Note: the PDK is modified. The flow below ran on ASAP7 with modified .lib files, in which the cells' delays, pin capacitances and power were randomly rescaled. The results are therefore not those of the original ASAP7. The other PDK files (.lef, .gds, wire RC) are unchanged.

### src/rtl/stopwatch_pkg.sv
// Shared types and helpers for the two-digit BCD stopwatch controller.
package stopwatch_pkg;

  typedef enum logic [1:0] {
    IDLE  = 2'd0,
    RUN   = 2'd1,
    PAUSE = 2'd2,
    SPLIT = 2'd3
  } state_t;

  localparam logic [3:0] BCD_MAX = 4'd9;

  // Prescaler needs at least one bit even when DIV is 1.
  function automatic int presc_width(input int div);
    int w;
    w = $clog2(div);
    return (w < 1) ? 1 : w;
  endfunction

endpackage

### src/rtl/stopwatch_ctrl_bcd_digit.sv
// One BCD digit register: clear, increment on enable, carry out when rolling 9 -> 0.
module bcd_digit
  import stopwatch_pkg::*;
(
  input  logic       clk,
  input  logic       rst,
  input  logic       clr,
  input  logic       en,
  output logic [3:0] digit,
  output logic [3:0] nxt,
  output logic       carry
);

  // nxt is exported so the owner can register a display copy in the same edge.
  always_comb begin
    nxt = digit;
    if (clr)
      nxt = 4'd0;
    else if (en)
      nxt = (digit == BCD_MAX) ? 4'd0 : digit + 4'd1;
  end

  assign carry = en && (digit == BCD_MAX);

  always_ff @(posedge clk or posedge rst) begin
    if (rst)
      digit <= 4'd0;
    else
      digit <= nxt;
  end

endmodule

### src/rtl/stopwatch_ctrl.sv
// Two-digit BCD stopwatch: tick prescaler, digit cascade, lap/split latch and sequencing FSM.
//   state | meaning
//   IDLE  | cleared, waiting for start
//   RUN   | counting, display shows live count
//   PAUSE | count and prescaler frozen
//   SPLIT | counting, display frozen at lap value
module stopwatch_ctrl
  import stopwatch_pkg::*;
#(
  parameter int DIV  = 10,
  parameter bit WRAP = 1'b1
) (
  input  logic       CLK0,
  input  logic       RST,
  input  logic       SS,
  input  logic       CLR,
  input  logic       LAP,
  output logic [3:0] DIG0,
  output logic [3:0] DIG1,
  output logic       RUNNING,
  output logic       LAPPED,
  output logic       OVF
);

  localparam int            PW         = presc_width(DIV);
  localparam logic [PW-1:0] PRESC_LAST = PW'(DIV - 1);

  state_t        state;
  state_t        state_nxt;
  logic [PW-1:0] presc;
  logic [PW-1:0] presc_nxt;
  logic [3:0]    units;
  logic [3:0]    tens;
  logic [3:0]    units_nxt;
  logic [3:0]    tens_nxt;
  logic [3:0]    lap_units;
  logic [3:0]    lap_tens;
  logic [3:0]    disp_units_nxt;
  logic [3:0]    disp_tens_nxt;
  logic          counting;
  logic          tick;
  logic          at_max;
  logic          sat_tick;
  logic          units_en;
  logic          units_carry;
  logic          tens_carry;
  logic          ovf_nxt;
  logic          lap_take;
  logic          clr_cnt;
  logic          running_nxt;
  logic          lapped_nxt;

  assign counting = (state == RUN) || (state == SPLIT);
  assign tick     = counting && (presc == PRESC_LAST);
  assign at_max   = (units == BCD_MAX) && (tens == BCD_MAX);
  // In saturate mode the 99 tick freezes the digits instead of rolling them.
  assign sat_tick = tick && at_max && !WRAP;
  assign units_en = tick && !sat_tick;
  assign ovf_nxt  = tens_carry || sat_tick;

  always_ff @(posedge CLK0 or posedge RST) begin
    if (RST)
      state <= IDLE;
    else
      state <= state_nxt;
  end

  always_comb begin
    state_nxt = state;
    case (state)
      IDLE:    if (SS) state_nxt = RUN;
      RUN:     if (SS) state_nxt = PAUSE; else if (LAP) state_nxt = SPLIT;
      SPLIT:   if (SS) state_nxt = PAUSE; else if (LAP) state_nxt = RUN;
      PAUSE:   if (CLR) state_nxt = IDLE; else if (SS) state_nxt = RUN;
      default: state_nxt = IDLE;
    endcase
    if (sat_tick)
      state_nxt = PAUSE;
  end

  always_comb begin
    lap_take    = (state == RUN) && (state_nxt == SPLIT);
    clr_cnt     = (state == PAUSE) && (state_nxt == IDLE);
    running_nxt = (state_nxt == RUN) || (state_nxt == SPLIT);
    lapped_nxt  = (state_nxt == SPLIT);
  end

  always_comb begin
    presc_nxt = presc;
    if (clr_cnt)
      presc_nxt = '0;
    else if (counting)
      presc_nxt = tick ? '0 : presc + PW'(1);
  end

  always_ff @(posedge CLK0 or posedge RST) begin
    if (RST)
      presc <= '0;
    else
      presc <= presc_nxt;
  end

  bcd_digit u_units (
    .clk   (CLK0),
    .rst   (RST),
    .clr   (clr_cnt),
    .en    (units_en),
    .digit (units),
    .nxt   (units_nxt),
    .carry (units_carry)
  );

  bcd_digit u_tens (
    .clk   (CLK0),
    .rst   (RST),
    .clr   (clr_cnt),
    .en    (units_carry),
    .digit (tens),
    .nxt   (tens_nxt),
    .carry (tens_carry)
  );

  // The lap value is the pre-edge live count, even when a tick lands on the LAP edge.
  always_ff @(posedge CLK0 or posedge RST) begin
    if (RST) begin
      lap_units <= 4'd0;
      lap_tens  <= 4'd0;
    end else if (lap_take) begin
      lap_units <= units;
      lap_tens  <= tens;
    end
  end

  always_comb begin
    disp_units_nxt = units_nxt;
    disp_tens_nxt  = tens_nxt;
    if (state_nxt == SPLIT) begin
      disp_units_nxt = lap_take ? units : lap_units;
      disp_tens_nxt  = lap_take ? tens  : lap_tens;
    end
  end

  always_ff @(posedge CLK0 or posedge RST) begin
    if (RST) begin
      DIG0    <= 4'd0;
      DIG1    <= 4'd0;
      RUNNING <= 1'b0;
      LAPPED  <= 1'b0;
      OVF     <= 1'b0;
    end else begin
      DIG0    <= disp_units_nxt;
      DIG1    <= disp_tens_nxt;
      RUNNING <= running_nxt;
      LAPPED  <= lapped_nxt;
      OVF     <= ovf_nxt;
    end
  end

endmodule

### config.mk
export PLATFORM = asap7
export DESIGN_NAME = stopwatch_ctrl
export DESIGN_NICKNAME = d
export VERILOG_FILES = /design/src/rtl/stopwatch_pkg.sv /design/src/rtl/stopwatch_ctrl_bcd_digit.sv /design/src/rtl/stopwatch_ctrl.sv
export SDC_FILE = /design/constraint.sdc
export NUM_CORES = 1
export LEC_CHECK = 0
export ABC_AREA = 1
export BC_NLDM_LIB_FILES = /design/modified/asap7sc7p5t_AO_RVT_FF_nldm_211120.lib /design/modified/asap7sc7p5t_INVBUF_RVT_FF_nldm_220122.lib /design/modified/asap7sc7p5t_OA_RVT_FF_nldm_211120.lib /design/modified/asap7sc7p5t_SIMPLE_RVT_FF_nldm_211120.lib /design/modified/asap7sc7p5t_SEQ_RVT_FF_nldm_220123.lib
export BUFFER_PORTS_ARGS = -buffer_cell BUFx2_ASAP7_75t_R
export CAP_MARGIN = 20
export CORE_MARGIN = 2
export CORE_UTILIZATION = 40
export CORNER = BC
export DETAILED_ROUTE_END_ITERATION = 16
export GPL_TIMING_DRIVEN = 0
export PLACE_DENSITY = 0.62
export REMOVE_ABC_BUFFERS = 1
export SYNTH_ARGS = -nofsm -noshare
export SYNTH_HDL_FRONTEND = slang
export SYNTH_SLANG_ARGS = --single-unit
### constraint.sdc
# times in ps, capacitances in fF
create_clock -name CLK0 -period 500 [get_ports CLK0]
set_input_delay 100 -clock CLK0 [delete_from_list [all_inputs] [get_ports CLK0]]
set_output_delay 100 -clock CLK0 [all_outputs]
set_load 0.5 [all_outputs]
### asap7_excerpts/config.mk
# Some lines of asap7/config.mk
# A value set with ?= is a default, which the design's own settings replace.
export DONT_USE_CELLS          = *x1p*_ASAP7* *xp*_ASAP7*
export DONT_USE_CELLS          += SDF* ICG*
export PLACE_DENSITY ?= 0.60
export MIN_ROUTING_LAYER       ?= M2
export MIN_CLK_ROUTING_LAYER   ?= M4
export MAX_ROUTING_LAYER       ?= M7
### asap7_excerpts/tech.lef
# Some lines of asap7/lef/asap7_tech_1x_201209.lef
LAYER M2
  TYPE ROUTING ;
  DIRECTION HORIZONTAL ;
  WIDTH 0.018 ;
  PITCH 0.045 0.036 ;
END M2
LAYER M3
  TYPE ROUTING ;
  DIRECTION VERTICAL ;
  PITCH 0.036 ;
  WIDTH 0.018 ;
END M3
LAYER M4
  TYPE ROUTING ;
  DIRECTION HORIZONTAL ;
  PITCH 0.048 ;
  WIDTH 0.024 ;
END M4
LAYER M5
  TYPE ROUTING ;
  DIRECTION VERTICAL ;
  PITCH 0.048 ;
  WIDTH 0.024 ;
END M5
LAYER M6
  TYPE ROUTING ;
  DIRECTION HORIZONTAL ;
  PITCH 0.064 ;
  WIDTH 0.032 ;
END M6
LAYER M7
  TYPE ROUTING ;
  DIRECTION VERTICAL ;
  PITCH 0.064 ;
  WIDTH 0.032 ;
  TYPE ROUTING ;
  DIRECTION VERTICAL ;
END M7
# Some lines of asap7/lef/asap7sc7p5t_28_R_1x_220121a.lef
SITE asap7sc7p5t
  CLASS CORE ;
  SIZE 0.054 BY 0.270 ;
END asap7sc7p5t
### asap7_excerpts/setRC.tcl
# Some lines of asap7/setRC.tcl
# Resistance in kohm and capacitance in fF, per um of wire. Final timing uses extracted values instead.
set_layer_rc -layer M2 -resistance 4.62311E-02 -capacitance 1.84542E-01
set_layer_rc -layer M3 -resistance 3.63251E-02 -capacitance 1.53955E-01
set_layer_rc -layer M4 -resistance 2.03083E-02 -capacitance 1.89434E-01
set_layer_rc -layer M5 -resistance 1.93005E-02 -capacitance 1.71593E-01
set_layer_rc -layer M6 -resistance 1.18619E-02 -capacitance 1.76146E-01
set_layer_rc -layer M7 -resistance 1.25311E-02 -capacitance 1.47030E-01
set_wire_rc -signal -resistance 3.23151E-02 -capacitance 1.73323E-01
set_wire_rc -clock -resistance 5.13971E-02 -capacitance 1.44549E-01
### asap7_excerpts/modified/cells.lib
/* modified .lib: these are not the original PDK's values */
/* An excerpt, not the whole library; the values are the modified ones that the flow read. Cells:
   for some kinds of gate, the type with the most instances after synthesis of the first run. It
   also covers part of the worst setup path after layout of the first run. Some of that path's arcs
   have their delay table, with only the index points near the path's slews and loads. The other
   tables are samples, cut to their first index points. All files have the units and conditions of
   the first. Everything else is left out. */
/* /design/modified/asap7sc7p5t_AO_RVT_FF_nldm_211120.lib (modified) */
library (asap7sc7p5t_AO_RVT_FF_nldm_211120) {
  delay_model : table_lookup;
  capacitive_load_unit (1,ff);
  leakage_power_unit : "1pW";
  time_unit : "1ps";
  voltage_unit : "1V";
  input_threshold_pct_fall : 50;
  input_threshold_pct_rise : 50;
  nom_voltage : 0.77;
  output_threshold_pct_fall : 50;
  output_threshold_pct_rise : 50;
  slew_lower_threshold_pct_fall : 10;
  slew_lower_threshold_pct_rise : 10;
  slew_upper_threshold_pct_fall : 90;
  slew_upper_threshold_pct_rise : 90;
  lu_table_template (delay_template_7x7_x1) {
    variable_1 : input_net_transition;
    variable_2 : total_output_net_capacitance;
  }
  cell (AO21x1_ASAP7_75t_R) {
    area : 0.08748;
    leakage_power () {
      value : 77.9143;
    }
    pin (Y) {
      direction : output;
      function : "(A1 * A2) + (B)";
      timing () {
        related_pin : "A1";
        timing_sense : positive_unate;
        timing_type : combinational;
        cell_rise (delay_template_7x7_x1) {
          index_1 ("5, 10");
          index_2 ("0.72, 1.44");
          values ( \
            "17.5969, 20.8431", \
            "18.8498, 22.1014" \
          );
        }
      }
    }
    pin (A1) {
      direction : input;
      capacitance : 0.558007;
    }
    pin (A2) {
      direction : input;
      capacitance : 0.570756;
    }
    pin (B) {
      direction : input;
      capacitance : 0.571017;
    }
  }
}
/* /design/modified/asap7sc7p5t_INVBUF_RVT_FF_nldm_220122.lib (modified) */
library (asap7sc7p5t_INVBUF_RVT_FF_nldm_211120) {
  lu_table_template (delay_template_7x7_x1) {
    variable_1 : input_net_transition;
    variable_2 : total_output_net_capacitance;
  }
  cell (BUFx12f_ASAP7_75t_R) {
    area : 0.26244;
    pin (Y) {
      direction : output;
      function : "A";
      timing () {
        related_pin : "A";
        timing_sense : positive_unate;
        timing_type : combinational;
        cell_rise (delay_template_7x7_x1) {
          index_1 ("80, 160, 320");
          index_2 ("11.52, 23.04");
          values ( \
            "27.3842, 30.943", \
            "33.419, 37.1825", \
            "40.2261, 44.3968" \
          );
        }
      }
    }
    pin (A) {
      direction : input;
      capacitance : 2.73184;
    }
  }
  cell (BUFx6f_ASAP7_75t_R) {
    area : 0.1458;
    leakage_power () {
      value : 281.804;
    }
    pin (Y) {
      direction : output;
      function : "A";
    }
    pin (A) {
      direction : input;
      capacitance : 1.39982;
    }
  }
  cell (INVx1_ASAP7_75t_R) {
    area : 0.04374;
    leakage_power () {
      value : 48.272;
    }
    pin (Y) {
      direction : output;
      function : "!A";
    }
    pin (A) {
      direction : input;
      capacitance : 0.499113;
    }
  }
  cell (INVx2_ASAP7_75t_R) {
    area : 0.05832;
    pin (Y) {
      direction : output;
      function : "!A";
      timing () {
        related_pin : "A";
        timing_sense : negative_unate;
        timing_type : combinational;
        cell_fall (delay_template_7x7_x1) {
          index_1 ("40, 80, 160");
          index_2 ("11.52, 23.04");
          values ( \
            "42.0958, 63.731", \
            "55.1555, 82.4212", \
            "71.0182, 107.704" \
          );
        }
      }
    }
    pin (A) {
      direction : input;
      capacitance : 0.963928;
    }
  }
}
/* /design/modified/asap7sc7p5t_OA_RVT_FF_nldm_211120.lib (modified) */
library (asap7sc7p5t_OA_RVT_FF_nldm_211120) {
  lu_table_template (delay_template_7x7_x1) {
    variable_1 : input_net_transition;
    variable_2 : total_output_net_capacitance;
  }
  power_lut_template (power_template_7x7_x1) {
    variable_1 : input_transition_time;
    variable_2 : total_output_net_capacitance;
  }
  cell (OAI21x1_ASAP7_75t_R) {
    area : 0.11664;
    leakage_power () {
      value : 130.952;
    }
    pin (Y) {
      direction : output;
      function : "(!A1 * !A2) + (!B)";
      timing () {
        related_pin : "A1";
        timing_sense : negative_unate;
        timing_type : combinational;
        cell_rise (delay_template_7x7_x1) {
          index_1 ("10, 20, 40");
          index_2 ("11.52, 23.04");
          values ( \
            "37.1328, 66.5882", \
            "40.283, 69.6174", \
            "46.9103, 76.0975" \
          );
        }
      }
      internal_power () {
        related_pin : "B";
        when : "(!A1 * A2)";
        rise_power (power_template_7x7_x1) {
          index_1 ("5, 10, 20");
          index_2 ("0.72, 1.44, 2.88");
          values ( \
            "0.354181, 0.36103, 0.370555", \
            "0.345977, 0.350109, 0.358841", \
            "0.346075, 0.349211, 0.352478" \
          );
        }
      }
    }
    pin (A1) {
      direction : input;
      capacitance : 0.929407;
    }
    pin (A2) {
      direction : input;
      capacitance : 0.80919;
    }
    pin (B) {
      direction : input;
      capacitance : 1.03417;
    }
  }
}
/* /design/modified/asap7sc7p5t_SIMPLE_RVT_FF_nldm_211120.lib (modified) */
library (asap7sc7p5t_SIMPLE_RVT_FF_nldm_250407) {
  lu_table_template (delay_template_7x7) {
    variable_1 : input_net_transition;
    variable_2 : total_output_net_capacitance;
  }
  power_lut_template (power_template_7x7) {
    variable_1 : input_transition_time;
    variable_2 : total_output_net_capacitance;
  }
  cell (AND2x2_ASAP7_75t_R) {
    area : 0.08748;
    cell_leakage_power : 78.595;
    leakage_power () {
      value : 78.595;
    }
    pin (Y) {
      direction : output;
      function : "(A * B)";
      timing () {
        related_pin : "A";
        timing_sense : positive_unate;
        timing_type : combinational;
        cell_rise (delay_template_7x7) {
          index_1 ("5, 10");
          index_2 ("1.44, 2.88, 5.76");
          values ( \
            "22.7227, 26.6135, 33.3252", \
            "24.2394, 28.1265, 34.8293" \
          );
        }
      }
    }
    pin (A) {
      direction : input;
      capacitance : 0.616424;
    }
    pin (B) {
      direction : input;
      capacitance : 0.628942;
    }
  }
  cell (NAND2x1_ASAP7_75t_R) {
    area : 0.08748;
    cell_leakage_power : 55.4973;
    leakage_power () {
      value : 55.4973;
    }
    pin (Y) {
      direction : output;
      function : "(!A) + (!B)";
      timing () {
        related_pin : "B";
        timing_sense : negative_unate;
        timing_type : combinational;
        cell_rise (delay_template_7x7) {
          index_1 ("80, 160, 320");
          index_2 ("1.44, 2.88");
          values ( \
            "21.685, 28.8431", \
            "30.1303, 39.6631", \
            "43.577, 55.9567" \
          );
        }
      }
    }
    pin (A) {
      direction : input;
      capacitance : 1.07898;
    }
    pin (B) {
      direction : input;
      capacitance : 1.08055;
    }
  }
  cell (NOR2x1_ASAP7_75t_R) {
    area : 0.08748;
    cell_leakage_power : 55.9649;
    leakage_power () {
      value : 55.9649;
    }
    pin (Y) {
      direction : output;
      function : "(!A * !B)";
      internal_power () {
        related_pin : "B";
        rise_power (power_template_7x7) {
          index_1 ("5, 10, 20");
          index_2 ("0.72, 1.44, 2.88");
          values ( \
            "0.454566, 0.465071, 0.47352", \
            "0.442886, 0.451598, 0.463079", \
            "0.440822, 0.445243, 0.452565" \
          );
        }
      }
    }
    pin (A) {
      direction : input;
      capacitance : 1.05676;
    }
    pin (B) {
      direction : input;
      capacitance : 1.07106;
    }
  }
  cell (NOR3x1_ASAP7_75t_R) {
    area : 0.16038;
    pin (Y) {
      direction : output;
      function : "(!A * !B * !C)";
      timing () {
        related_pin : "A";
        timing_sense : negative_unate;
        timing_type : combinational;
        cell_fall (delay_template_7x7) {
          index_1 ("20, 40");
          index_2 ("0.72, 1.44, 2.88");
          values ( \
            "8.17362, 10.246, 13.6222", \
            "10.302, 12.9727, 17.3541" \
          );
        }
      }
    }
    pin (A) {
      direction : input;
      capacitance : 1.39217;
    }
    pin (B) {
      direction : input;
      capacitance : 1.3546;
    }
    pin (C) {
      direction : input;
      capacitance : 1.31648;
    }
  }
  cell (OR3x1_ASAP7_75t_R) {
    area : 0.08748;
    cell_leakage_power : 103.386;
    leakage_power () {
      value : 103.386;
    }
    pin (Y) {
      direction : output;
      function : "(A) + (B) + (C)";
      timing () {
        related_pin : "A";
        timing_sense : positive_unate;
        timing_type : combinational;
        cell_rise (delay_template_7x7) {
          index_1 ("5, 10");
          index_2 ("0.72, 1.44");
          values ( \
            "9.3864, 11.3421", \
            "10.7087, 12.6669" \
          );
        }
      }
    }
    pin (A) {
      direction : input;
      capacitance : 0.607936;
    }
    pin (B) {
      direction : input;
      capacitance : 0.570264;
    }
    pin (C) {
      direction : input;
      capacitance : 0.601029;
    }
  }
  cell (TIEHIx1_ASAP7_75t_R) {
    area : 0.04374;
    cell_leakage_power : 1.26268;
    leakage_power () {
      value : 1.26268;
    }
    pin (H) {
      direction : output;
      function : "1";
    }
  }
  cell (XNOR2x2_ASAP7_75t_R) {
    area : 0.16038;
    cell_leakage_power : 200.675;
    leakage_power () {
      value : 200.675;
    }
    pin (Y) {
      direction : output;
      function : "(A * B) + (!A * !B)";
      timing () {
        related_pin : "A";
        timing_sense : non_unate;
        timing_type : combinational;
        cell_rise (delay_template_7x7) {
          index_1 ("5, 10, 20");
          index_2 ("1.44, 2.88, 5.76");
          values ( \
            "22.3941, 24.8429, 29.2394", \
            "23.642, 26.0966, 30.4886", \
            "25.8259, 28.2774, 32.6808" \
          );
        }
      }
    }
    pin (A) {
      direction : input;
      capacitance : 0.833325;
    }
    pin (B) {
      direction : input;
      capacitance : 0.781042;
    }
  }
}
/* /design/modified/asap7sc7p5t_SEQ_RVT_FF_nldm_220123.lib (modified) */
library (asap7sc7p5t_SEQ_RVT_FF_nldm_220123) {
  lu_table_template (delay_template_7x7) {
    variable_1 : input_net_transition;
    variable_2 : total_output_net_capacitance;
  }
  power_lut_template (passive_power_template_7x1) {
    variable_1 : input_transition_time;
  }
  cell (DFFASRHQNx1_ASAP7_75t_R) {
    area : 0.37908;
    leakage_power () {
      value : 209.738;
    }
    pin (QN) {
      direction : output;
      function : "IQN";
      timing () {
        related_pin : "CLK";
        timing_sense : non_unate;
        timing_type : rising_edge;
        cell_rise (delay_template_7x7) {
          index_1 ("10, 20");
          index_2 ("1.44, 2.88, 5.76");
          values ( \
            "54.6013, 62.1834, 74.7622", \
            "58.122, 65.7034, 78.2861" \
          );
        }
      }
    }
    pin (CLK) {
      direction : input;
      capacitance : 0.387427;
      internal_power () {
        when : "(!D * !RESETN * !SETN * !QN)";
        rise_power (passive_power_template_7x1) {
          index_1 ("5, 10");
          values ( \
            "0.404745, 0.398889" \
          );
        }
      }
    }
    pin (D) {
      direction : input;
      capacitance : 0.48004;
    }
    pin (RESETN) {
      direction : input;
      capacitance : 0.61824;
    }
    pin (SETN) {
      direction : input;
      capacitance : 0.896634;
    }
    ff (IQN,IQNN) {
      clear : "!SETN";
      clocked_on : "CLK";
      next_state : "!D";
      preset : "!RESETN";
    }
  }
}
(results with the modified .lib)
---- Word level (Yosys, flattened, before mapping) ----
Cells that the tools add are included.
operators by class
  $add $sub $neg .......................... 3
  multiply operators ...................... 0
  divide/modulo/power cells ............... 0
  $lt $le $gt $ge ......................... 0
  eq/ne operators ......................... 8
  shifts and indexed selects .............. 0
  mux-type cells .......................... 20
  bitwise logic cells ..................... 0
  reduce and logical (&&, ||, !) cells .... 10
operators by type and width
  operator               number
  $mux W4                13
  $add A4 B1 Y4 const B  3
  $eq A4 B4 Y1 const B   3
  $mux W2                6
  $pmux W2 S4            1
  $eq A2 B2 Y1 const B   3
  $logic_and A1 B1 Y1    5
  $eq A2 B1 Y1 const B   2
  $logic_not A2 Y1       2
  $logic_or A1 B1 Y1     2
  $reduce_bool A2 Y1     1
storage, ports and cells
  register bits ........................... 33
  bits in latches ......................... 0
  bits in writable memories ............... 0
  ROM bits ................................ 0
  input bits .............................. 5
  memories ................................ 0

---- Logic depth before layout (Yosys ltp) ----
Gate-level depths: netlist of the first run.
  depth in word-level cells ............... 7
  depth in mapped cells ................... 10

---- Modules after synthesis ----
A second synthesis of the first run with hierarchy kept.
unflattened totals
  cells, all modules ...................... 201
  area, all modules ....................... 28.052 um^2
modules (own cells, without submodules)
  module               times used  cells an instance  area each (um^2)  sequential area each (um^2)
  stopwatch_ctrl       1           141                19.960            9.098
  bcd_digit (u_units)  1           31                 4.053             1.516
  bcd_digit (u_tens)   1           29                 4.039             1.516

---- Worst setup path after synthesis of the first run ----
Ideal clock, no wire load.
  kind .................................... input -> register
  start ................................... input port SS
  end ..................................... register DIG1[0]
  arrival ................................. 204.6 ps
  data required time ...................... 480.4 ps
  path slack .............................. 275.8 ps
  cell stages on the path ................. 10
  cells stage by stage .................... INVx1 NAND2x1 NOR2x1 NOR2x1 OAI21x1 BUFx6f BUFx12f NOR3x2 NOR2x2 OAI21x1
on the way
  cells in the longest elaborated chain, start to end .. 7
  elaborated cells on any way between the ends .. 12
ends and longest elaborated chain
  item                                                     RTL line                                                           source
  start: declaration                                       stopwatch_ctrl.sv:15                                               input logic SS,
  $mux W2                                                  stopwatch_ctrl.sv:71, stopwatch_ctrl.sv:74
  $mux W2                                                  stopwatch_ctrl.sv:74                                               PAUSE: if (CLR) state_nxt = IDLE; else if (SS) state_nxt = RUN;
  $pmux W2 S4 (*)                                          stopwatch_ctrl.sv:70                                               case (state)
  $eq A2 B2 Y1 / $logic_not A2 Y1 (equally long branches)  stopwatch_ctrl.sv:82, stopwatch_ctrl.sv:137, stopwatch_ctrl.sv:83
  $logic_and A1 B1 Y1 (on tied branches)                   stopwatch_ctrl.sv:82, stopwatch_ctrl.sv:83
  $mux W4 (on tied branches)                               --
  $mux W4 (*)                                              stopwatch_ctrl.sv:137                                              if (state_nxt == SPLIT) begin
  net disp_tens_nxt[0]                                     stopwatch_ctrl.sv:39                                               logic [3:0] disp_tens_nxt;
  end signal: assignment                                   stopwatch_ctrl.sv:152                                              DIG1 <= disp_tens_nxt;
  end: declaration                                         stopwatch_ctrl.sv:19                                               output logic [3:0] DIG1,
Mark *: on every way through the listed nets, which the timed path passes. The rest lies on a longest branch.
A chain may end at the register's enable or synchronous reset.

---- Worst setup path after layout of the first run ----
  start ................................... register state[1]
  end ..................................... register DIG1[3]
on the way
  cells in the longest elaborated chain, start to end .. 7
  elaborated cells on any way between the ends .. 22
ends and longest elaborated chain
  item                                                       RTL line                                     source
  start: declaration                                         stopwatch_ctrl.sv:28                         state_t state;
  start signal: assignment                                   stopwatch_ctrl.sv:65                         state <= state_nxt;
  $mux W2, or another cell as far along                      stopwatch_ctrl.sv:71, stopwatch_ctrl.sv:74
  $mux W2, or another cell as far along                      stopwatch_ctrl.sv:74
  $pmux W2 S4 / $logic_and A1 B1 Y1 (equally long branches)  stopwatch_ctrl.sv:70, stopwatch_ctrl.sv:54
  $eq A2 B2 Y1, or another cell as far along                 stopwatch_ctrl.sv:82, stopwatch_ctrl.sv:137
  $logic_and A1 B1 Y1, or another cell as far along          stopwatch_ctrl.sv:82                         lap_take = (state == RUN) && (state_nxt == SPLIT);
  $mux W4 (on tied branches)                                 --
  $mux W4 (*)                                                stopwatch_ctrl.sv:137
  net disp_tens_nxt[3]                                       stopwatch_ctrl.sv:39
Marks and branches as above.

---- The excerpt's cells in the synthesized netlist of the first run ----
instances and area
  library cell                   number  area (um^2)
  NOR2x1                         36      3.149
  DFFASRHQNx1                    32      12.131
  INVx1                          24      1.050
  OAI21x1                        18      2.100
  NAND2x1                        17      1.487
  INVx2                          11      0.642
  NOR3x1                         10      1.604
  XNOR2x2                        5       0.802
  AND2x2                         4       0.350
  OR3x1                          3       0.262
  BUFx6f                         2       0.292
  AO21x1                         2       0.175
  BUFx12f                        1       0.262
  TIEHIx1                        1       0.044
  types not in the excerpt (13)  27      4.184
  all cells                      193     28.533

---- Worst setup path after layout of the first run, arc by arc ----
With extracted wires. A load is pins plus wire; the timer also models wire resistance, so a delay can differ from the table's value at that load.
launch
  kind .................................... register -> register
  launch clock arrival .................... 38.0 ps
arc by arc
  library cell  pins       transitions   wire delay to the input (ps)  input transition (ps)  fanout  load (fF)  arc delay (ps)
  DFFASRHQNx1   CLK -> QN  rise -> rise  0.0                           19.8                   4       4.59       72.9
  INVx2         A -> Y     rise -> fall  0.3                           50.3                   12      21.34      63.3
  NAND2x1       B -> Y     fall -> rise  0.7                           102.1                  1       1.45       24.0
  NOR3x1        A -> Y     rise -> fall  0.1                           27.0                   2       2.13       12.9
  OAI21x1       A1 -> Y    fall -> rise  0.1                           16.5                   15      21.52      63.0
  BUFx12f       A -> Y     rise -> rise  1.9                           136.7                  12      20.69      32.9
  NOR2x2        B -> Y     rise -> fall  5.6                           27.2                   8       10.77      19.0
  NOR2x1        B -> Y     fall -> rise  1.3                           45.3                   1       1.15       11.6
  NOR2x1        B -> Y     rise -> fall  0.1                           14.9                   2       2.00       9.5
  OAI21x1       A2 -> Y    fall -> rise  0.2                           14.1                   1       0.60       9.3
end of the path
  arrival ................................. 366.7 ps
  data required time ...................... 520.3 ps
  path slack .............................. 153.6 ps

(results with the modified .lib)
==> qor.yml, run 1 <==
final_layout:
  n_antenna_cell: 0
  stdcell_count: 300
  final_layout_size_suffix_gt1_share_pct: 23.3
  nNetsFinal: 244
  synthToLayoutAreaGrowth_pct: 14.3
pwr:
  finalPower_uw: 251
  powerDensity_nw_per_um2: 7700
  leakage_nw: 16.3
  ir_worst_vdd_mv: 1.28
timing:
  holdWs_ps: 55.5
  finalCritPeriodShare_pct: 69.3
  drv_slew: 0
  finalSetupViolCount: 0
  fin_skew_ps: 2.86
  final_hold_viol_count: 0
  fmax_ghz: 2.89
  worst_slew_pin_slew_ps: 245
  rsz0062_at_grt: "no"
  relSlewSlack_pct: 23.6
  fin_setup_tns_ps: 0
  min_period_ps: 346
floorplanning:
  die_x_um: 12.4
  io_pins: 16
  die_area_um2: 155
  start_util_pct: 42.1
  rows: 30
  chipHeight_um: 12.4
  coreArea_um2: 67.8
detailed_routing:
  vias: 1578
  antenna_left: 0
  routed_via_density: 5.26
  drt-initial-drc-count: 22
  drc: 0
  wl_per_cell_um: 1.32
  dr.pass1.iters: 2
  finalWirelength_um: 396
place:
  dp_cells: 292
  io_buffers: 15
  place_congestion: 0.515
  place.detailed.hpwl_um: 292
yosys:
  ys_top_cells_by_area: "DFFASRHQNx1 43%, NOR2x1 11%, OAI21x1 7.4%"
  ys_seq_area_share_pct: 42.5
  synth_top_flop_cell: "DFFASRHQNx1"
  synth_seq_cells: 32
  synth_area_um2: 28.5
  netlist_top_cells_count: "36 x NOR2x1, 32 x DFFASRHQNx1, 24 x INVx1"
  yosysUniqueCellTypes: 27
  ys_async_sr_fraction_pct: 100
  syn_avg_cell_area_um2: 0.148
  synth_most_common_cell: "NOR2x1"
  netlist.area_leader.share_pct: 42.5
  synth_cells: 193
  synth_top_area_cell: "DFFASRHQNx1"
  yosys_warnings: 1
grt:
  grt_pass1_vias: 1515
  grt_max_degree: 33
  grt_pass1_wl_um: 680
  grt_overflow: 0
  track_usage_pct: 3.46
worst_setup_path:
  arrival_ps: 367
  worstSetupPathType: "reg2reg"
  startpoint_type: "register"
  setup.worst_path.end_class: "register"
  critPathRequiredTime_ps: 520
  critPathMaxFanout: 15
clocking:
  hold_buffers: 0
  post-cts-setup-buffer-count: 0
  cts_buffer_depth: 2
  post_cts_resized: 0
  htreeDepth: 2
  tritoncts: "done"
  cts_made_buffers: 5
  cts_sinks: 32
  clockRootBuffer: "BUFx2"
  clkTransAtPathRegs_ps: 20
  insertion_delay_ps: 39
min_path:
  hold_path_class: "reg2reg"
outcome:
  outcome: "complete, no violations"
job:
  cap_viol_max_count: 0
## worst max-delay path, stage by stage, from the launching register on
cell	delay, ps
DFFASRHQNx1	73
INVx2	63
NAND2x1	24
NOR3x1	13
OAI21x1	63
BUFx12f	33
NOR2x2	19
NOR2x1	12
NOR2x1	10
OAI21x1	9
## state kept, by name (all words and copies together) (netlist names)
| name | flops |
|---|---|
| RUNNING | 1 |
| LAPPED | 1 |
| u_units.digit | 4 |
| lap_tens | 4 |
| OVF | 1 |
| DIG1 | 4 |
| u_tens.digit | 4 |
| DIG0 | 4 |
| lap_units | 4 |
| state | 1 |
| presc | 4 |
## where the power goes
group	leakage [nW]	switching (mW)	internal, mW
Clock	0.425	0.0280	0.0131
Sequential	3.60	0.0205	0.106
Combinational	12.3	0.0539	0.0294
## cells by family (layout without fill, tap and decap cells)
group                  count (synthesis)  count (layout)  share of synthesized area, %
XOR/XNOR                               8               8                          4.50
flip-flops                            32              32                          42.5
AO/OA/AOI/OAI                         23              23                          9.40
AND/OR/NAND/NOR                       85              85                          33.8
other                                  1              32                         0.153
buffers and inverters                 44              60                          9.66
## per-stage QoR
stage          setup WS [ps]  instance area (um^2)  util [%]
3_5_place_dp             156                  32.0      47.2
5_1_grt                  139                  32.6      48.1
4_1_cts                  153                  32.6      48.1
2_1_floorplan            154                  28.9         -
6_report                 154                  32.6      48.1
3_3_place_gp             108                  31.7      46.8
## layout by cell type (no fill, tap or decap), drive strengths merged
master | synthesis | layout
NOR2 | 40 | 40
INV | 36 | 38
DFFASRHQN | 32 | 32
TIEHI | 1 | 32
BUF | 8 | 22
OAI21 | 18 | 18
NAND2 | 17 | 17
NOR3 | 13 | 13
NAND3 | 6 | 6
XNOR2 | 5 | 5
AND2 | 5 | 5
OR3 | 3 | 3
XOR2 | 3 | 3
AO21 | 2 | 2
OAI22 | 2 | 2
AND3 | 1 | 1
AOI21 | 1 | 1
## final timing paths
kind / from / depth (start not counted) / slack [ps] / to
setup / recovery: state[1]$_DFF_PP0_ / 9 / 154 / DIG1[3]$_DFF_PP0_
setup reg to reg: state[1]$_DFF_PP0_ / 9 / 154 / DIG1[3]$_DFF_PP0_
max in group asynchronous: RST / 2 / 347 / RUNNING$_DFF_PP0_
hold reg to reg: presc[3]$_DFFE_PP0P_ / 1 / 55 / presc[3]$_DFFE_PP0P_
min in group asynchronous: RST / 2 / 113 / LAPPED$_DFF_PP0_
hold / removal: presc[3]$_DFFE_PP0P_ / 1 / 55 / presc[3]$_DFFE_PP0P_
## layout make-up
| cell class | count | area [um^2] |
|---|---|---|
| multi-input combinational | 116 | 13.6 |
| sequential | 32 | 12.1 |
| tap | 60 | 1.75 |
| tie | 32 | 1.40 |
| timing repair buffer | 16 | 1.36 |
| inverter | 36 | 1.76 |
| clock inverter | 2 | 0.117 |
| clock buffer | 6 | 0.481 |
| fill | 390 | 35.2 |
## per-layer routing
| metal | share of wire [%] | wire, um | global-route usage [%] |
|---|---|---|---|
| M7 | 0 | 0 | 0 |
| M6 | 0 | 0 | 0 |
| M5 | 3.0 | 12 | 1.29 |
| M4 | 6.1 | 24 | 1.49 |
| M2 | 42 | 167 | 7.28 |
| M3 | 48 | 191 | 6.84 |
No activity file was read; power rests on OpenSTA's default activity.
==> run 2, diff against run 1 <==
==> constraint.sdc (replaced) <==
# times in ps, capacitances in fF
create_clock -name CLK0 -period 330 [get_ports CLK0]
set_input_delay 66 -clock CLK0 [delete_from_list [all_inputs] [get_ports CLK0]]
set_output_delay 66 -clock CLK0 [all_outputs]
set_load 0.5 [all_outputs]
(results with the modified .lib)
==> run 2 against run 1 <==
Sequential share of layout area down 0.12 points. Hold slack worse by 15 ps. Maximum frequency up 19%. Utilization up 0.15 points. Via count up 0.89%. Combinational power up 52%. Final cell count up 0.33%. Clock power up 53%. Critical path type unchanged. Critical endpoint is now u_tens.digit[3]$_DFF_PP0_. Largest cell class unchanged.
==> qor.yml, run 2 (synthesis gave the netlist of run 1 again) <==
floorplanning:
  die_area_um2: 155
  chipHeight_um: 12.4
  rows: 30
  io_pins: 16
  start_util_pct: 42.1
  coreArea_um2: 67.8
  die_x_um: 12.4
worst_setup_path:
  critPathRequiredTime_ps: 364
  arrival_ps: 326
  startpoint_type: "register"
  worstSetupPathType: "reg2reg"
  slowest_stage: "AND3x1"
  cp_common_cell: "INVx3"
  rr_worst_depth: 4
  regToRegEndpoint: "u_tens.digit[3]$_DFF_PP0_"
  critPathMaxFanout: 12
  r2r_start: "state[1]$_DFF_PP0_"
  worst-path-buf-inv: 2
  crit_chain: "INVx3, AND3x1, INVx3, AND2x2"
  setup.worst_path.end_class: "register"
  r2r_slack_ps: 39
  max_stage_delay_ps: 77
  cp_top_family: "simple AND/OR/NAND/NOR gates"
detailed_routing:
  drc: 0
  wl_m2_um: 171
  routed_via_density: 5.29
  route.m4.wl_um: 25
  finalWirelength_um: 401
  drt-initial-drc-count: 32
  wl_m3_um: 191
  vias: 1592
  wl_per_cell_um: 1.33
  antenna_left: 0
  dr.pass1.iters: 2
clocking:
  cts_sinks: 32
  cts_made_buffers: 5
  insertion_delay_ps: 39
  htreeDepth: 2
  clkTransAtPathRegs_ps: 20
  cts_buffer_depth: 2
  clockRootBuffer: "BUFx2"
  tritoncts: "done"
final_layout:
  synthToLayoutAreaGrowth_pct: 14.6
  regArea_um2: 12.1
  multi_input_area_um2: 13.6
  nNetsFinal: 245
  stdcell_count: 301
  fillCellCount: 389
  n_antenna_cell: 0
  most-common-layout-cells: "36 x NOR2x1, 32 x DFFASRHQNx1, 32 x TIEHIx1"
  layout_commonest_cell: "NOR2x1"
  final_layout_size_suffix_gt1_share_pct: 23.7
place:
  place_congestion: 0.515
  io_buffers: 15
  dp_cells: 292
  dp_worst_setup_slack_ps: -14.1
  place.detailed.hpwl_um: 292
timing:
  drv_slew: 0
  worst_slew_pin_slew_ps: 245
  fin_setup_tns_ps: 0
  fmax_ghz: 3.43
  min_period_ps: 291
  fin_skew_ps: 2.61
  final_hold_viol_count: 0
  relSlewSlack_pct: 23.4
  worst_slack_ps: 38.5
  finalSetupViolCount: 0
  finalCritPeriodShare_pct: 88.3
  rsz0062_at_grt: "no"
min_path:
  hold_end: "RUNNING$_DFF_PP0_"
  hold_path_class: "in2reg"
  min_from: "SS"
  worstHoldPathCells: 3
pwr:
  leakage_nw: 16.5
  finalPower_uw: 382
  powerDensity_nw_per_um2: 11700
  ir_worst_vdd_mv: 1.95
job:
  cap_viol_max_count: 0
grt:
  grt_pass1_wl_um: 686
  grt_overflow: 0
  track_usage_pct: 3.50
  grt_pass1_vias: 1514
  grt_max_degree: 33
outcome:
  outcome: "complete, no violations"
run 2: tightest hold or removal path: stages:
cell and delay, ps:
BUFx2 15, NAND2x1 8, OAI21x1 7
run 2: stage by stage:
| stage | area [um^2] | hold slack (ps) | utilization [%] |
|---|---|---|---|
| floorplan | 28.9 | 51.8 | - |
| global placement | 31.7 | 54.3 | 46.8 |
| detailed placement | 32.0 | 55.6 | 47.2 |
| CTS | 32.7 | 39.2 | 48.2 |
| global route | 32.7 | 38.9 | 48.2 |
| finish | 32.7 | 40.6 | 48.2 |
run 2: layout make-up:
cell class	count	area share [%]
Inverter	36	5.44
Multi-Input combinational cell	116	41.6
Clock buffer	6	1.47
Timing Repair Buffer	17	4.41
Sequential cell	32	37.1
Clock inverter	2	0.357
Tie cell	32	4.28
Tap cell	60	5.35
run 2: power breakdown:
part	leakage [nW]	internal, mW	switching [mW]
logic	12.5	0.0451	0.0822
clock network	0.425	0.0198	0.0430
registers	3.60	0.161	0.0313
total	16.5	0.226	0.156
run 2: worst max path at each step:
stage                                   from                         to  slack, ps  cells past startpoint
after floorplan           state[1]$_DFF_PP0_          DIG1[0]$_DFF_PP0_        -16                      8
after global placement    state[1]$_DFF_PP0_          DIG1[0]$_DFF_PP0_        -62                      8
after detailed placement  state[1]$_DFF_PP0_          DIG1[3]$_DFF_PP0_        -14                      9
after CTS                 state[1]$_DFF_PP0_  u_tens.digit[3]$_DFF_PP0_         33                      4
after global routing      state[1]$_DFF_PP0_  u_tens.digit[2]$_DFF_PP0_         27                      4
final                     state[1]$_DFF_PP0_  u_tens.digit[3]$_DFF_PP0_         39                      4
run 2: routing by layer:
layer / vias up / global-route usage, % / share of wire [%]
M3: 31 / 6.84 / 48
M6: 0 / 0 / 0
M4: 14 / 1.49 / 6.2
M1: 639 / - / -
M2: 908 / 7.49 / 43
M7: - / 0 / 0
M5: 0 / 1.29 / 3.0
run 2: timing repair:
item                                    in CTS  in global routing
hold buffers                                 0                  0
gates resized for setup                      1                  0
setup buffers                                1                  0
hold endpoints to repair                     0                  0
endpoints found under the setup margin      16                  0
==> run 3, diff against run 2 <==
--- a/config.mk
+++ b/config.mk
@@ -9,12 +9,14 @@
 export BC_NLDM_LIB_FILES = /design/modified/asap7sc7p5t_AO_RVT_FF_nldm_211120.lib /design/modified/asap7sc7p5t_INVBUF_RVT_FF_nldm_220122.lib /design/modified/asap7sc7p5t_OA_RVT_FF_nldm_211120.lib /design/modified/asap7sc7p5t_SIMPLE_RVT_FF_nldm_211120.lib /design/modified/asap7sc7p5t_SEQ_RVT_FF_nldm_220123.lib
 export BUFFER_PORTS_ARGS = -buffer_cell BUFx2_ASAP7_75t_R
 export CAP_MARGIN = 20
+export CELL_PAD_IN_SITES_DETAIL_PLACEMENT = 1
+export CELL_PAD_IN_SITES_GLOBAL_PLACEMENT = 2
 export CORE_MARGIN = 2
 export CORE_UTILIZATION = 40
 export CORNER = BC
 export DETAILED_ROUTE_END_ITERATION = 16
 export GPL_TIMING_DRIVEN = 0
-export PLACE_DENSITY = 0.62
+export PLACE_DENSITY = 0.84
 export REMOVE_ABC_BUFFERS = 1
 export SYNTH_ARGS = -nofsm -noshare
 export SYNTH_HDL_FRONTEND = slang
(results with the modified .lib)
==> run 3 against run 2 <==
Utilization about the same. First-iteration DRC count is 81% higher. Sequential share of layout area is essentially flat. Setup slack worse by 2.7 ps. Critical path type unchanged. Largest cell class unchanged.
==> qor.yml, run 3 (synthesis gave the netlist of run 1 again) <==
outcome:
  outcome: "complete, no violations"
place:
  dp_worst_setup_slack_ps: -15.0
  place.detailed.hpwl_um: 322
  place_congestion: 0.527
  io_buffers: 15
  dp_cells: 292
timing:
  min_period_ps: 294
  finalCritPeriodShare_pct: 89.2
  fin_setup_tns_ps: 0
  worst_slack_ps: 35.8
  finalSetupViolCount: 0
  drv_slew: 0
  fmax_ghz: 3.40
  worst_slew_pin_slew_ps: 245
  final_hold_viol_count: 0
  fin_skew_ps: 2.65
  relSlewSlack_pct: 23.4
  holdWs_ps: 40.8
  rsz0062_at_grt: "no"
min_path:
  worstHoldPathCells: 3
  hold_end: "RUNNING$_DFF_PP0_"
  min_from: "SS"
  hold_path_class: "in2reg"
worst_setup_path:
  regToRegEndpoint: "u_units.digit[1]$_DFF_PP0_"
  r2r_start: "state[1]$_DFF_PP0_"
  r2r_slack_ps: 36
  startpoint_type: "register"
  crit_chain: "INVx3, AND3x1, INVx3, AND2x2"
  worstSetupPathType: "reg2reg"
  critPathRequiredTime_ps: 364
  slowest_stage: "DFFASRHQNx1"
  rr_worst_depth: 4
  setup.worst_path.end_class: "register"
  worst-path-buf-inv: 2
  cp_top_family: "simple AND/OR/NAND/NOR gates"
  cp_common_cell: "INVx3"
  max_stage_delay_ps: 77
  arrival_ps: 328
  critPathMaxFanout: 12
detailed_routing:
  vias: 1580
  wl_per_cell_um: 1.42
  finalWirelength_um: 427
  drt-initial-drc-count: 58
  antenna_left: 0
  drc: 0
  route.m4.wl_um: 24
  wl_m3_um: 220
  dr.pass1.iters: 2
  wl_m2_um: 165
  routed_via_density: 5.25
final_layout:
  fillCellCount: 444
  synthToLayoutAreaGrowth_pct: 14.5
  layout_commonest_cell: "NOR2x1"
  regArea_um2: 12.1
  final_layout_size_suffix_gt1_share_pct: 23.2
  multi_input_area_um2: 13.6
  n_antenna_cell: 0
  most-common-layout-cells: "36 x NOR2x1, 32 x DFFASRHQNx1, 32 x TIEHIx1"
  stdcell_count: 301
  nNetsFinal: 245
grt:
  grt_overflow: 0
  grt_max_degree: 33
  track_usage_pct: 3.73
  grt_pass1_wl_um: 725
  grt_pass1_vias: 1614
clocking:
  cts_made_buffers: 5
  htreeDepth: 2
  cts_buffer_depth: 2
  insertion_delay_ps: 39
  clkTransAtPathRegs_ps: 19
  clockRootBuffer: "BUFx2"
  cts_sinks: 32
  tritoncts: "done"
pwr:
  powerDensity_nw_per_um2: 11700
  ir_worst_vdd_mv: 2.14
  finalPower_uw: 382
  leakage_nw: 16.4
floorplanning:
  rows: 30
  io_pins: 16
  chipHeight_um: 12.4
  die_x_um: 12.4
  die_area_um2: 155
  coreArea_um2: 67.8
  start_util_pct: 42.1
job:
  cap_viol_max_count: 0
==> run 3: cell types whose count changed in the layout (fill, tap and decap cells not counted) <==
cell	previous run	this run
BUFx4f	1	0
INVx3	3	2
BUFx5	0	1
INVx1	25	26
==> run 3: per-stage QoR <==
| step | util, % | instance area, um^2 |
|---|---|---|
| global route | 48.2 | 32.7 |
| CTS | 48.2 | 32.7 |
| finish | 48.2 | 32.7 |
| floorplan | - | 28.9 |
| detailed placement | 47.2 | 32.0 |
| global placement | 46.8 | 31.7 |
==> run 3: tightest hold or removal path: stages <==
cell     delay [ps]
BUFx2            15
NAND2x1           8
OAI21x1           8
==> run 3: what timing repair did <==
| item | CTS | global route |
|---|---|---|
| endpoints found under the setup margin | 16 | 0 |
| hold buffers | 0 | 0 |
| setup buffers | 1 | 0 |
| resized for setup | 1 | 0 |
==> run 3: how the worst max path moves through the flow <==
stage / slack (ps) / start / end / depth (start not counted)
5_1_grt: 25 / state[1]$_DFF_PP0_ / u_tens.digit[1]$_DFF_PP0_ / 4
3_3_place_gp: -60 / state[1]$_DFF_PP0_ / DIG1[1]$_DFF_PP0_ / 8
4_1_cts: 34 / state[1]$_DFF_PP0_ / u_units.digit[1]$_DFF_PP0_ / 4
3_5_place_dp: -15 / state[1]$_DFF_PP0_ / DIG1[1]$_DFF_PP0_ / 9
6_report: 36 / state[1]$_DFF_PP0_ / u_units.digit[1]$_DFF_PP0_ / 4
2_1_floorplan: -16 / state[1]$_DFF_PP0_ / DIG1[0]$_DFF_PP0_ / 8
==> run 3: cell type report <==
type                       instances  share of cell area (%)
tap                               60                    5.35
clock buffer                       6                    1.47
inverter                          36                    5.44
tie                               32                    4.28
multi-input combinational        116                    41.6
clock inverter                     2                   0.268
sequential                        32                    37.1
timing repair buffer              17                    4.42
==> run 3: routing by layer <==
| layer | vias to the layer above | GRT usage (%) | share of wire (%) |
|---|---|---|---|
| M1 | 639 | - | - |
| M3 | 36 | 7.76 | 52 |
| M4 | 13 | 1.26 | 5.6 |
| M7 | - | 0 | 0 |
| M5 | 0 | 1.85 | 3.7 |
| M6 | 0 | 0 | 0 |
| M2 | 892 | 7.33 | 39 |
==> run 3: power breakdown <==
group | internal, mW | switching, mW
registers | 0.161 | 0.0317
logic | 0.0451 | 0.0827
clock network | 0.0204 | 0.0411
total | 0.226 | 0.156
